$ cat config.mk
export PLATFORM = ihp-sg13g2
export DESIGN_NAME = window3x3_gen_flat
export DESIGN_NICKNAME = d
export VERILOG_FILES = /design/src/rtl/window3x3_gen_if.sv /design/src/rtl/window3x3_gen.sv /design/src/flat_wrapper.sv
export SDC_FILE = /design/constraint.sdc
export NUM_CORES = 1
export LEC_CHECK = 0
export ABC_AREA = 1
export BUFFER_PORTS_ARGS = -buffer_cell sg13g2_buf_2
export CORE_MARGIN = 24
export CORE_UTILIZATION = 56
export DETAILED_ROUTE_END_ITERATION = 6
export PLACE_DENSITY_LB_ADDON = 0.15
export RECOVER_POWER = 50
export SETUP_SLACK_MARGIN = 0.3
export SLEW_MARGIN = 0
export SYNTH_ARGS = -nofsm -noshare
export SYNTH_HDL_FRONTEND = slang
export SYNTH_SLANG_ARGS = --single-unit
$ cat constraint.sdc
create_clock -name CLK -period 6.2 [get_ports CLK]
set_input_delay 0.31 -clock CLK [delete_from_list [all_inputs] [get_ports CLK]]
set_output_delay 0.31 -clock CLK [all_outputs]
set_load 0.005 [all_outputs]
$ cat src/rtl/window3x3_gen_if.sv
// Bus between the line-buffer controller, the 3x3 window former and the
// downstream stencil stage: column input side plus window output side.
interface window3x3_gen_if #(
  parameter int PIX_W  = 8,
  parameter int SELECT = 2
);
  // Column input from the line-buffer banks and controller
  logic                 SM_EN;
  logic                 stall;
  logic [SELECT-1:0]    Sel;
  logic [4*PIX_W-1:0]   bank_dout;
  logic                 frame_done;

  // Window output toward the stencil stage
  logic                 win_valid;
  logic [9*PIX_W-1:0]   win;
  logic [8:0]           win_col;
  logic [8:0]           win_row;
  logic                 frame_last;

  // Producer of columns / consumer of windows
  modport master (
    output SM_EN, stall, Sel, bank_dout, frame_done,
    input  win_valid, win, win_col, win_row, frame_last
  );

  // The window former itself
  modport slave (
    input  SM_EN, stall, Sel, bank_dout, frame_done,
    output win_valid, win, win_col, win_row, frame_last
  );
endinterface

$ cat src/rtl/window3x3_gen.sv
// 3x3 sliding-window former. Takes one column per accepted cycle from the
// four row banks, orders the three completed rows oldest-to-newest using Sel,
// shifts them into a 3x3 register window and emits one registered window per
// interior column with its coordinates and an end-of-frame marker.
module window3x3_gen #(
  parameter int IMG_W    = 512,
  parameter int ROWS_OUT = 510,
  parameter int PIX_W    = 8,
  parameter int SELECT   = 2
) (
  input  logic            CLK,
  input  logic            rst,
  window3x3_gen_if.slave  bus
);

  localparam int unsigned NBANK    = 4;
  localparam logic [8:0]  COL_LAST = 9'(IMG_W - 1);
  localparam logic [8:0]  ROW_LAST = 9'(ROWS_OUT - 1);

  typedef enum logic [1:0] {
    IDLE = 2'd0,
    FILL = 2'd1,
    RUN  = 2'd2
  } state_t;

  state_t state_q, state_d;

  logic [8:0] col_q, col_d;
  logic [8:0] row_q, row_d;

  // Window shift registers, element (r,c) at index 3*r+c
  logic [8:0][PIX_W-1:0] sh_q, sh_d;

  // Registered outputs
  logic                  win_valid_q, win_valid_d;
  logic [8:0][PIX_W-1:0] win_q, win_d;
  logic [8:0]            win_col_q, win_col_d;
  logic [8:0]            win_row_q, win_row_d;
  logic                  frame_last_q, frame_last_d;

  logic                  acc;
  logic                  emit;
  logic                  last;
  logic [2:0][PIX_W-1:0] new_pix;

  assign acc = bus.SM_EN & ~bus.stall;

  // Pick the three completed rows, oldest first, starting one bank past Sel
  always_comb begin
    logic [SELECT-1:0] idx;
    idx     = '0;
    new_pix = '0;
    for (int unsigned r = 0; r < 3; r++) begin
      idx        = bus.Sel + SELECT'(r + 1);
      new_pix[r] = bus.bank_dout[int'(idx) % NBANK * PIX_W +: PIX_W];
    end
  end

  // Next-state logic for FSM, counters, shift window and output registers
  always_comb begin
    state_d = state_q;
    col_d   = col_q;
    row_d   = row_q;
    sh_d    = sh_q;
    emit    = 1'b0;
    last    = 1'b0;

    if (bus.frame_done) begin
      state_d = IDLE;
      col_d   = '0;
      row_d   = '0;
      sh_d    = '0;
    end else if (acc) begin
      for (int unsigned r = 0; r < 3; r++) begin
        sh_d[3*r]     = sh_q[3*r+1];
        sh_d[3*r + 1] = sh_q[3*r+2];
        sh_d[3*r + 2] = new_pix[r];
      end

      if (col_q == COL_LAST) begin
        col_d = '0;
        row_d = (row_q == ROW_LAST) ? '0 : row_q + 9'd1;
      end else begin
        col_d = col_q + 9'd1;
      end

      unique case (state_q)
        IDLE: state_d = FILL;
        FILL: begin
          if (col_q == 9'd1) state_d = RUN;
        end
        RUN: begin
          emit = 1'b1;
          last = (row_q == ROW_LAST) && (col_q == COL_LAST);
          if (col_q == COL_LAST) state_d = FILL;
        end
        default: state_d = IDLE;
      endcase
    end

    // Window content and coordinates only move when a window is emitted,
    // so a stall or the FILL bubble leaves the last window visible.
    win_valid_d  = emit;
    frame_last_d = last;
    win_d        = emit ? sh_d : win_q;
    win_col_d    = emit ? col_q - 9'd1 : win_col_q;
    win_row_d    = emit ? row_q : win_row_q;
  end

  // FSM state register
  always_ff @(posedge CLK or posedge rst) begin
    if (rst) state_q <= IDLE;
    else     state_q <= state_d;
  end

  // Counters, shift window and registered outputs
  always_ff @(posedge CLK or posedge rst) begin
    if (rst) begin
      col_q        <= '0;
      row_q        <= '0;
      sh_q         <= '0;
      win_valid_q  <= 1'b0;
      win_q        <= '0;
      win_col_q    <= '0;
      win_row_q    <= '0;
      frame_last_q <= 1'b0;
    end else begin
      col_q        <= col_d;
      row_q        <= row_d;
      sh_q         <= sh_d;
      win_valid_q  <= win_valid_d;
      win_q        <= win_d;
      win_col_q    <= win_col_d;
      win_row_q    <= win_row_d;
      frame_last_q <= frame_last_d;
    end
  end

  assign bus.win_valid  = win_valid_q;
  assign bus.win        = win_q;
  assign bus.win_col    = win_col_q;
  assign bus.win_row    = win_row_q;
  assign bus.frame_last = frame_last_q;

endmodule

$ cat src/flat_wrapper.sv
// flat-port wrapper written by rule: the top's interface ports become plain ports
module window3x3_gen_flat 
#(
  parameter int IMG_W    = 512,
  parameter int ROWS_OUT = 510,
  parameter int PIX_W    = 8,
  parameter int SELECT   = 2
)
  (CLK, rst, bus_SM_EN, bus_stall, bus_Sel, bus_bank_dout, bus_frame_done, bus_win_valid, bus_win, bus_win_col, bus_win_row, bus_frame_last);
  window3x3_gen_if #(.PIX_W(PIX_W), .SELECT(SELECT)) bus_i ();
  input  logic CLK;
  input  logic rst;
  input wire logic [$bits(bus_i.SM_EN)-1:0] bus_SM_EN;
  input wire logic [$bits(bus_i.stall)-1:0] bus_stall;
  input wire logic [$bits(bus_i.Sel)-1:0] bus_Sel;
  input wire logic [$bits(bus_i.bank_dout)-1:0] bus_bank_dout;
  input wire logic [$bits(bus_i.frame_done)-1:0] bus_frame_done;
  output wire logic [$bits(bus_i.win_valid)-1:0] bus_win_valid;
  output wire logic [$bits(bus_i.win)-1:0] bus_win;
  output wire logic [$bits(bus_i.win_col)-1:0] bus_win_col;
  output wire logic [$bits(bus_i.win_row)-1:0] bus_win_row;
  output wire logic [$bits(bus_i.frame_last)-1:0] bus_frame_last;
  assign bus_i.SM_EN = bus_SM_EN;
  assign bus_i.stall = bus_stall;
  assign bus_i.Sel = bus_Sel;
  assign bus_i.bank_dout = bus_bank_dout;
  assign bus_i.frame_done = bus_frame_done;
  assign bus_win_valid = bus_i.win_valid;
  assign bus_win = bus_i.win;
  assign bus_win_col = bus_i.win_col;
  assign bus_win_row = bus_i.win_row;
  assign bus_frame_last = bus_i.frame_last;
  window3x3_gen #(.IMG_W(IMG_W), .ROWS_OUT(ROWS_OUT), .PIX_W(PIX_W), .SELECT(SELECT)) u_core (.CLK(CLK), .rst(rst), .bus(bus_i));
endmodule
[Word-level counts from Yosys, hierarchy flattened]
Index checks and enable logic that the tools add are counted.
Operators by class
  add/sub/neg operators: 6
  eq/ne operators: 7
  shifts and indexed selects: 3
  mux-type cells: 20
  bitwise operators: 2
  reduce and logical (&&, ||, !) cells: 6
Operator list (count)
  $mux 72: 2
  $shiftx 32x6->8: 3
  $mux 9: 7
  $add 9x1->9 const B: 2
  $eq 9x9->1 const B: 2
  $eq 9x1->1 const B: 1
  $sub 9x1->9 const B: 1
  $mux 2: 4
  $mux 1: 6
  $ne 3x2->1 const B: 2
  $pmux 2 s3: 1
  $add 2x2->2 const B: 2
  $reduce_bool 2->1: 2
  $reduce_and 3->1: 1
  $add 2x1->2 const B: 1
  $eq 2x1->1 const B: 1
  $eq 2x2->1 const B: 1
  $logic_not 2->1: 1
  $reduce_and 2->1: 1
  $and 1x1->1: 1
  $logic_and 1x1->1: 1
  $not 1->1: 1
Word-level totals
  register bits: 184
  output and inout bits: 92

[Depth between registers and ports, before layout]
Gate-level depths: netlist of run 1.
  depth after elaboration: 5
  mapped depth: 11

[Least setup slack after synthesis of run 1]
Ideal clock, no wire load.
  kind: input to register
  start point: input port bus_Sel[0]
  end point: register u_core.win_q, in the netlist u_core.bus.win[21]
  data arrival time: 1.142 ns
  path slack: 4.936 ns
  cell stages on the path: 9
  cells stage by stage: buf_2 nand2_1 inv_1 nor2_2 buf_1 nand2_1 nand3_1 o21ai_1 mux2_1
RTL lines
  start: declaration: RTL line flat_wrapper.sv:15  | input wire logic [$bits(bus_i.Sel)-1:0] bus_Sel;
  end signal: assignment: RTL line window3x3_gen.sv:132  | win_q <= win_d;
  end: declaration: RTL line window3x3_gen.sv:36  | logic [8:0][PIX_W-1:0] win_q, win_d;

[Worst setup path after layout of run 1]
  start point: input port bus_SM_EN
  end point: register u_core.win_q, in the netlist u_core.bus.win[44]
On the way
  cells in the longest elaborated chain, start to end: 3
  elaborated cells on any way between the ends: 5
RTL lines
  start: declaration: RTL line flat_wrapper.sv:13  | input wire logic [$bits(bus_i.SM_EN)-1:0] bus_SM_EN;
  $and 1x1->1 (*): RTL line window3x3_gen.sv:46  | assign acc = bus.SM_EN & ~bus.stall;
  $mux 72 / $mux 1 (equally long branches): RTL line window3x3_gen.sv:73  | end else if (acc) begin
  $mux 72 / $mux 1 (equally long branches): RTL line window3x3_gen.sv:68  | if (bus.frame_done) begin
Mark *: on every way between the ends. The rest lies on a longest branch, timed or not.
A chain may end at the register's enable or synchronous reset.

==> flow_summary.json, run 1 <==
{
  "arrival_ns": 2.32,
  "rsz0062_at_grt": "false",
  "yosysWarnings": 1,
  "drv_fanout": 1,
  "detail-route-antenna-nets": 0,
  "cp_max_fo": 8,
  "synth-compound-area-share_pct": 12.7,
  "synth_area_leader_cell": "dfrbpq_1",
  "drt-wirelength-per-cell_um": 27.7,
  "dp.cells": 987,
  "hold_viol": 0,
  "clk_pin_slew_worst_paths_ns": 0.03,
  "layout_common_cells": "184 x dfrbpq_1, 180 x buf_1, 132 x inv_1",
  "setup_violations": 0,
  "synth_cells": 813,
  "place_ws_ns": 3.82,
  "routed_wl_um": 28900,
  "gr-total-overflow": 0,
  "finalNetCount": 1077,
  "cts_tree": "built",
  "cts_inserted_buffers": 49,
  "postCtsSetupRepairBufs": 0,
  "synthFlopType": "dfrbpq_1",
  "drv_slew": 0,
  "critical_path.endpoint_type": "flip-flop",
  "grt_max_degree": 17,
  "rows": 41,
  "syn_nets": 852,
  "muxShareOfSynthArea_pct": 3.41,
  "insertion_delay_ns": 0.37,
  "portBuffers": 130,
  "num_antenna_cells": 0,
  "worstRegToRegCells": 11,
  "fin_tns_setup_ns": 0,
  "clockRootBuffer": "buf_8",
  "first_pass_iters": 4,
  "skew_ns": 0.00583,
  "worst_slew_pin_slew_ns": 0.411,
  "status": "finished, violations left",
  "powerDensity_nw_per_um2": 199,
  "vias": 6462,
  "grt_pass1_vias": 6683,
  "routabilityCongestion": 0.565,
  "drtIter0Drc": 314,
  "synth.top_cell.area_share_pct": 62.7,
  "ys_seq_elements": 184,
  "synth.cell_area_um2": 14400,
  "synth_comb_area_leader": "simple AND/OR/NAND/NOR gates",
  "crit_path_start_kind": "input pin",
  "clock_sinks": 184,
  "track_usage_pct": 8.97,
  "fill_cells": 1150,
  "route.detailed.drc": 0,
  "yosys.area_share.simple_pct": 13.2,
  "ctsHtreeMaxLevel": 5,
  "holdBufCountCts": 0,
  "violations": "fanout limit",
  "die_x_um": 208,
  "holdPathStages": 4,
  "hold_class": "in2reg",
  "critPathKind": "in2reg",
  "antenna_found_initial": 0,
  "core_region_area_um2": 24800,
  "synthXorXnorAreaFrac_pct": 0.505,
  "min_period_ns": 2.07,
  "slew_headroom_pct": 83.6,
  "grt_pass1_wl_um": 45000,
  "die_y_um": 208,
  "total_power_w": 0.00341,
  "yosys-top-cells-area": "dfrbpq_1 63%, nand2_1 5.2%, inv_1 4.6%",
  "dieArea_um2": 43400,
  "setup_slack_ns": 4.13,
  "maxCapViolCount": 0,
  "stdcell_count": 1044,
  "p_leak_nw": 583,
  "drive_gt1_share_pct": 9.10,
  "critPathRequiredTime_ns": 6.45,
  "start_util_pct": 58.1,
  "cts_buffer_depth": 3,
  "synth_cell_types": 28,
  "dp_hpwl_um": 22300,
  "ir_drop_v": 0.00165,
  "pin_count": 131,
  "vias_per_cell": 6.19,
  "whs_ns": 0.175,
  "taps": 0,
  "final_common_cell": "dfrbpq_1",
  "post_cts_resize_count": 0,
  "fmax_mhz": 483,
  "layout_worst_path_cycle_share_pct": 33.4,
  "syn_avg_cell_area_um2": 17.7,
  "yosysSeqAreaShare_pct": 62.7,
  "synthToLayoutAreaGrowth_pct": 19.5
}
[synthesized netlist by cell type, types with 3 or more instances]
master / instances
dfrbpq_1: 184
inv_1: 122
nand2_1: 103
o21ai_1: 70
nor2_1: 66
a21oi_1: 60
a22oi_1: 56
buf_1: 33
nand3_1: 33
mux2_1: 27
nand2b_1: 10
buf_2: 9
nand4_1: 9
nor3_1: 5
nor2b_1: 4
xnor2_1: 4
a21o_1: 3
nand2_2: 3
[layer usage]
| layer | track usage [%] | wire, um | vias up |
|---|---|---|---|
| Metal5 | 0 | 6 | - |
| Metal4 | 0.185 | 955 | 2 |
| Metal2 | 22.1 | 14700 | 3015 |
| Metal1 | - | - | 3275 |
| Metal3 | 14.5 | 13300 | 170 |
[report_power, final]
| group | switching (W) | internal [W] |
|---|---|---|
| logic | 0.000178 | 0.000140 |
| clock network | 0.000368 | 0.000769 |
| registers | 0.0000698 | 0.00189 |
| total | 0.000616 | 0.00280 |
[worst max-delay path, stage by stage]
cell,delay (ns)
buf_2,0.05
nor2b_1,0.14
nand2_1,0.23
inv_1,0.14
nand2_1,0.10
inv_1,0.15
buf_1,0.15
buf_1,0.16
buf_1,0.15
buf_1,0.16
buf_1,0.19
buf_1,0.18
mux2_1,0.18
[path summary, 6_finish.rpt]
path                                                        start                           endpoint  slack, ns
max in group asynchronous                                     rst     u_core.bus.win[37]$_DFFE_PP0P_       4.31
worst min register to register  u_core.bus.win_row[5]$_DFFE_PP0P_  u_core.bus.win_row[5]$_DFFE_PP0P_       0.28
worst max-delay path                                    bus_SM_EN     u_core.bus.win[44]$_DFFE_PP0P_       4.13
min in group asynchronous                                     rst     u_core.bus.win[15]$_DFFE_PP0P_       0.25
worst max register to register      u_core.state_q[1]$_DFFE_PP0P_     u_core.bus.win[44]$_DFFE_PP0P_       4.28
worst min-delay path                               bus_frame_done      u_core.state_q[0]$_DFFE_PP0P_       0.18
[registers in the layout, summed over array words and instances, names as in the netlist]
| register | cells |
|---|---|
| u_core.state_q | 2 |
| u_core.sh_q | 72 |
| u_core.bus.win | 72 |
| u_core.bus.win_row | 9 |
| u_core.col_q | 9 |
| u_core.row_q | 9 |
| u_core.bus.win_col | 9 |
| u_core.bus.frame_last | 1 |
| u_core.bus.win_valid | 1 |
[stage by stage]
step | utilization (%) | instance area, um2
floorplan | - | 14400
global placement | 63.8 | 15800
detailed placement | 63.8 | 15800
CTS | 70.1 | 17400
global route | 69.4 | 17200
finish | 69.4 | 17200
[area by class of cell]
class	instances	area, um2	share of cell area [%]
Sequential cell	184	9010	52.4
Inverter	125	682	3.97
Timing Repair Buffer	218	1650	9.61
Clock inverter	8	43.5	0.253
Multi-Input combinational cell	460	4290	25.0
Clock buffer	49	1500	8.75
[cell families (layout without fill, tap and decap cells)]
logic type	count (synthesis)	in the layout
AND/OR/NAND/NOR	239	239
XOR/XNOR	5	5
flip-flops	184	184
multiplexers	27	27
AO/OA/AOI/OAI	189	189
buffers and inverters	169	400
No activity file was read; power rests on OpenSTA's default activity.
==> run 2: changes to the inputs <==
--- a/config.mk
+++ b/config.mk
@@ -8,7 +8,7 @@
 export ABC_AREA = 1
 export BUFFER_PORTS_ARGS = -buffer_cell sg13g2_buf_2
 export CORE_MARGIN = 24
-export CORE_UTILIZATION = 56
+export CORE_UTILIZATION = 51
 export DETAILED_ROUTE_END_ITERATION = 6
 export PLACE_DENSITY_LB_ADDON = 0.15
 export RECOVER_POWER = 50
==> constraint.sdc (replaced) <==
create_clock -name CLK -period 1.8 [get_ports CLK]
set_input_delay 0.09 -clock CLK [delete_from_list [all_inputs] [get_ports CLK]]
set_output_delay 0.09 -clock CLK [all_outputs]
set_load 0.005 [all_outputs]
==> flow_summary.json, run 2 (same netlist as run 1, synthesis figures left out) <==
{
  "violations": "fanout limit",
  "first_pass_iters": 4,
  "grt_pass1_vias": 6848,
  "routabilityCongestion": 0.591,
  "arrival_ns": 1.67,
  "cts_buffer_depth": 3,
  "maxCapViolCount": 0,
  "clk_pin_slew_worst_paths_ns": 0.03,
  "worst_slew_pin_slew_ns": 0.431,
  "cts_inserted_buffers": 49,
  "track_usage_pct": 8.49,
  "grt_pass1_wl_um": 45700,
  "critPathMaxStageDelay_ns": 0.40,
  "placed_area_um2": 16000,
  "status": "finished, violations left",
  "crit_start": "bus_frame_done",
  "die_x_um": 216,
  "start_util_pct": 52.8,
  "critPathTopFamily": "buffers and inverters",
  "ctsHtreeMaxLevel": 5,
  "gr-total-overflow": 0,
  "whs_ns": 0.0229,
  "crit_cells": 10,
  "worst-path-buf-inv": 5,
  "postLayoutCellArea_um2": 17500,
  "metal4_length_um": 486,
  "crit_path_start_kind": "input pin",
  "place_ws_ns": 0.296,
  "powerDensity_nw_per_um2": 676,
  "metal3_wirelength_um": 13900,
  "slew_headroom_pct": 82.8,
  "p_leak_nw": 719,
  "antenna_found_initial": 0,
  "dieArea_um2": 46600,
  "layout_worst_path_cycle_share_pct": 78.5,
  "hold_viol": 0,
  "drv_fanout": 1,
  "pin_count": 131,
  "timing.rr.start": "u_core.col_q[0]$_DFFE_PP0P_",
  "clock_sinks": 184,
  "vias": 6453,
  "drt-wirelength-per-cell_um": 27.8,
  "fin_tns_setup_ns": 0,
  "rsz0062_at_grt": "true",
  "drive_gt1_share_pct": 15.2,
  "routed_wl_um": 29400,
  "critPathRequiredTime_ns": 2.05,
  "dp_hpwl_um": 22800,
  "detail-route-antenna-nets": 0,
  "r2r-end": "u_core.row_q[4]$_DFFE_PP0P_",
  "finalNetCount": 1094,
  "min_period_ns": 1.41,
  "drv_slew": 0,
  "core_region_area_um2": 27200,
  "route.detailed.drc": 0,
  "critPathSlowestCell": "dlygate4sd3_1",
  "grt_max_degree": 17,
  "wl_metal2_um": 15100,
  "vias_per_cell": 6.08,
  "setup_violations": 0,
  "num_antenna_cells": 0,
  "path_cells": "dlygate4sd3_1 -> buf_2 -> inv_1 -> nand2_1 -> buf_2 -> a21oi_1 -> nand4_1 -> dlygate4sd3_1 -> o21ai_1 -> mux2_1",
  "critPathKind": "in2reg",
  "critPathCapture": "u_core.bus.win[44]$_DFFE_PP0P_",
  "r2r_setup_slack_ns": 0.45,
  "total_power_w": 0.0119,
  "die_y_um": 216,
  "rows": 43,
  "final_common_cell": "dfrbpq_1",
  "ir_drop_v": 0.00842,
  "skew_ns": 0.00568,
  "portBuffers": 130,
  "cp_max_fo": 5,
  "cts_tree": "built",
  "layout_common_cells": "183 x dfrbpq_1, 131 x buf_1, 129 x inv_1",
  "drtIter0Drc": 297,
  "fmax_mhz": 708,
  "critical_path.endpoint_type": "flip-flop",
  "highest_layer": "Metal4",
  "synthToLayoutAreaGrowth_pct": 21.9,
  "insertion_delay_ns": 0.37,
  "worstRegToRegCells": 9,
  "clockRootBuffer": "buf_8",
  "taps": 0,
  "setup_slack_ns": 0.387,
  "hold_class": "in2reg"
}
## run 2: cell count changes in the layout (fill, tap and decap cells not counted), moves of 2 or more
cell | before | now
inv_2 | 1 | 3
inv_1 | 132 | 129
buf_8 | 33 | 37
buf_2 | 38 | 94
dlygate4sd3_1 | 0 | 4
buf_4 | 0 | 2
buf_1 | 180 | 131
## run 2: routing by layer
metal   up-vias  track usage (%)
Metal1     3314                -
Metal2     3016             20.0
Metal3      123             14.5
Metal4        0           0.0288
Metal5        -                0
## run 2: how the worst min path moves through the flow
stage	start	end	slack, ns	cells after the start
floorplan	bus_frame_done	u_core.state_q[0]$_DFFE_PP0P_	0.22	3
global placement	u_core.row_q[7]$_DFFE_PP0P_	u_core.row_q[7]$_DFFE_PP0P_	0.28	2
detailed placement	u_core.bus.win_row[0]$_DFFE_PP0P_	u_core.bus.win_row[0]$_DFFE_PP0P_	0.28	2
CTS	bus_bank_dout[27]	u_core.sh_q[43]$_DFF_PP0_	0.005	5
global route	bus_bank_dout[15]	u_core.sh_q[47]$_DFF_PP0_	0.02	4
finish	bus_bank_dout[26]	u_core.sh_q[42]$_DFF_PP0_	0.02	5
## run 2: through the flow
step | cells | utilization [%]
after floorplan | 813 | -
after global placement | 998 | 58.8
after detailed placement | 998 | 58.8
after CTS | 1060 | 64.7
after global routing | 1061 | 64.4
final | 1061 | 64.4
## run 2: area by class of cell
cell class | instances | area, um2
multi-input combinational | 460 | 4290
inverter | 125 | 691
clock buffer | 49 | 1500
clock inverter | 8 | 43.5
fill | 1341 | 9690
sequential | 184 | 9020
timing repair buffer | 235 | 1990
## run 2: tightest hold or removal path: cells and delay by family
kind                   cells  cell delay (ns)
AO/OA/AOI/OAI              2             0.12
buffers and inverters      2             0.10
AND/OR/NAND/NOR            1             0.05
## run 2: repair_timing
action,4_1_cts,5_1_grt
resized for setup,0,5
hold buffers,4,0
pin swaps,0,1
setup buffers,1,1
setup endpoints to repair,4,19
hold endpoints to repair,3,0
## run 2: where the power goes
group | total [W] | internal (W) | switching [W]
Combinational | 0.00117 | 0.000563 | 0.000612
Clock | 0.00393 | 0.00265 | 0.00128
Sequential | 0.00676 | 0.00651 | 0.000250
==> run 3: changes to the inputs <==
--- a/config.mk
+++ b/config.mk
@@ -8,7 +8,7 @@
 export ABC_AREA = 1
 export BUFFER_PORTS_ARGS = -buffer_cell sg13g2_buf_2
 export CORE_MARGIN = 24
-export CORE_UTILIZATION = 51
+export CORE_UTILIZATION = 56
 export DETAILED_ROUTE_END_ITERATION = 6
 export PLACE_DENSITY_LB_ADDON = 0.15
 export RECOVER_POWER = 50
==> constraint.sdc (replaced) <==
create_clock -name CLK -period 1.4 [get_ports CLK]
set_input_delay 0.07 -clock CLK [delete_from_list [all_inputs] [get_ports CLK]]
set_output_delay 0.07 -clock CLK [all_outputs]
set_load 0.005 [all_outputs]
==> flow_summary.json, run 3 (same netlist as run 1, synthesis figures left out) <==
{
  "powerDensity_nw_per_um2": 846,
  "vias": 6785,
  "track_usage_pct": 9.41,
  "holdPathStages": 5,
  "clock_sinks": 184,
  "slew_headroom_pct": 85.5,
  "path_cells": "nand2_2 -> nor2b_2 -> nand3_1 -> nor3_2 -> nand3_1 -> nand2_2 -> nand2_2 -> buf_2 -> buf_2 -> nand2_2 -> nand2_2",
  "cp_max_fo": 5,
  "min_from": "bus_bank_dout[5]",
  "placed_area_um2": 16100,
  "critPathMaxStageDelay_ns": 0.24,
  "skew_ns": 0.00509,
  "num_antenna_cells": 0,
  "critPathKind": "reg2reg",
  "critPathSlowestCell": "dfrbpq_1",
  "cts_tree": "built",
  "drv_slew": 0,
  "cpMostUsedCell": "nand2_2",
  "rows": 41,
  "final_util_pct": 73.1,
  "p_comb_share_pct": 10.4,
  "clk_pin_slew_worst_paths_ns": 0.03,
  "worstRegToRegCells": 11,
  "start_util_pct": 58.1,
  "critPathRequiredTime_ns": 1.65,
  "dieArea_um2": 43400,
  "grt_max_degree": 17,
  "drt-wirelength-per-cell_um": 27.8,
  "finalNetCount": 1143,
  "setup_violations": 0,
  "vias_per_cell": 6.11,
  "critical_path.endpoint_type": "flip-flop",
  "antenna_found_initial": 0,
  "violations": "fanout limit",
  "p_seq_share_pct": 56.7,
  "clockRootBuffer": "buf_8",
  "min_to": "u_core.sh_q[45]$_DFF_PP0_",
  "critPathTopFamily": "simple AND/OR/NAND/NOR gates",
  "drv_fanout": 1,
  "hold_viol": 0,
  "rsz0062_at_grt": "true",
  "r2r-end": "u_core.row_q[6]$_DFFE_PP0P_",
  "grt_pass1_wl_um": 46900,
  "hold_class": "in2reg",
  "pin_count": 131,
  "drtIter0Drc": 432,
  "arrival_ns": 1.55,
  "cts_inserted_buffers": 49,
  "drive_gt1_share_pct": 18.8,
  "min_period_ns": 1.30,
  "crit_start": "u_core.col_q[0]$_DFFE_PP0P_",
  "cts_buffer_depth": 3,
  "route.detailed.drc": 0,
  "whs_ns": 0.0204,
  "die_y_um": 208,
  "ctsHtreeMaxLevel": 5,
  "core_region_area_um2": 24800,
  "detail-route-antenna-nets": 0,
  "routabilityCongestion": 0.599,
  "layout_common_cells": "182 x dfrbpq_1, 144 x buf_1, 127 x inv_1",
  "layout_worst_path_cycle_share_pct": 92.7,
  "dp_hpwl_um": 23100,
  "final_common_cell": "dfrbpq_1",
  "netSwitchingFraction_pct": 18.0,
  "fin_tns_setup_ns": 0,
  "worst_slew_pin_slew_ns": 0.365,
  "portBuffers": 130,
  "ir_drop_v": 0.0151,
  "grt_pass1_vias": 6890,
  "routed_wl_um": 30800,
  "timing.rr.start": "u_core.col_q[0]$_DFFE_PP0P_",
  "r2r_setup_slack_ns": 0.10,
  "maxCapViolCount": 0,
  "crit_path_start_kind": "flip-flop",
  "fill_cells": 1081,
  "synthToLayoutAreaGrowth_pct": 25.8,
  "fmax_mhz": 770,
  "insertion_delay_ns": 0.37,
  "worst-path-buf-inv": 2,
  "crit_cells": 11,
  "die_x_um": 208,
  "p_leak_nw": 549,
  "taps": 0,
  "status": "finished, violations left",
  "intPower_w": 0.0126,
  "postLayoutCellArea_um2": 18100,
  "clockPowerShare_pct": 32.9,
  "gr-total-overflow": 0,
  "switchingPower_w": 0.00275,
  "first_pass_iters": 5
}
-- run 3: cell count changes in the layout (fill, tap and decap cells not counted), sizes merged --
cell         before  now
buf             280  325
dlygate4sd3       4    9
-- run 3: final cells by class --
type	count	area, um2	area share, %
flip-flops and latches	184	9020	49.8
multi-input cells	460	4340	24.0
repair buffers	284	2490	13.7
clock buffers	50	1510	8.35
inverters	125	699	3.86
clock inverters	8	43.5	0.241
-- run 3: power groups by stage --
stage | sequential, W | clock (W) | combinational, W
floorplan | 0.00869 | 0 | 0.000661
global route | 0.00876 | 0.00530 | 0.00180
CTS | 0.00870 | 0.00508 | 0.00169
global placement | 0.00874 | 0 | 0.00161
finish | 0.00869 | 0.00504 | 0.00159
detailed placement | 0.00875 | 0 | 0.00166
-- run 3: layer usage --
metal / vias up / GRT usage, % / wire length [um]
Metal2: 3181 / 23.2 / 16000
Metal4: 3 / 0.0617 / 1020
Metal3: 187 / 15.2 / 13800
Metal5: - / 0 / 19
Metal1: 3414 / - / -
-- run 3: worst max-delay path by stage --
stage	end
CTS	u_core.row_q[8]$_DFFE_PP0P_
global placement	u_core.bus.win[44]$_DFFE_PP0P_
global route	u_core.row_q[0]$_DFFE_PP0P_
finish	u_core.row_q[6]$_DFFE_PP0P_
floorplan	u_core.row_q[1]$_DFFE_PP0P_
detailed placement	u_core.bus.win[42]$_DFFE_PP0P_
-- run 3: stage by stage --
stage	setup slack (ns)	power, W	cells
detailed placement	0.0767	0.0104	1015
finish	0.102	0.0153	1111
global placement	0.142	0.0103	1014
global route	0.0214	0.0159	1111
floorplan	0.177	0.00935	813
CTS	0.244	0.0155	1098
-- run 3: repair_timing --
action	CTS	global route
gates resized for setup	23	21
pin swaps	3	5
hold buffers	9	0
endpoints found under the hold margin	4	0
setup buffers	16	13
endpoints found under the setup margin	78	81
-- run 3: worst reg2reg max path: cells and delay by family, from the launching register on --
| family | cells | stage delay [ns] |
|---|---|---|
| simple gates | 9 | 0.75 |
| flops | 1 | 0.24 |
| buf+inv | 2 | 0.20 |
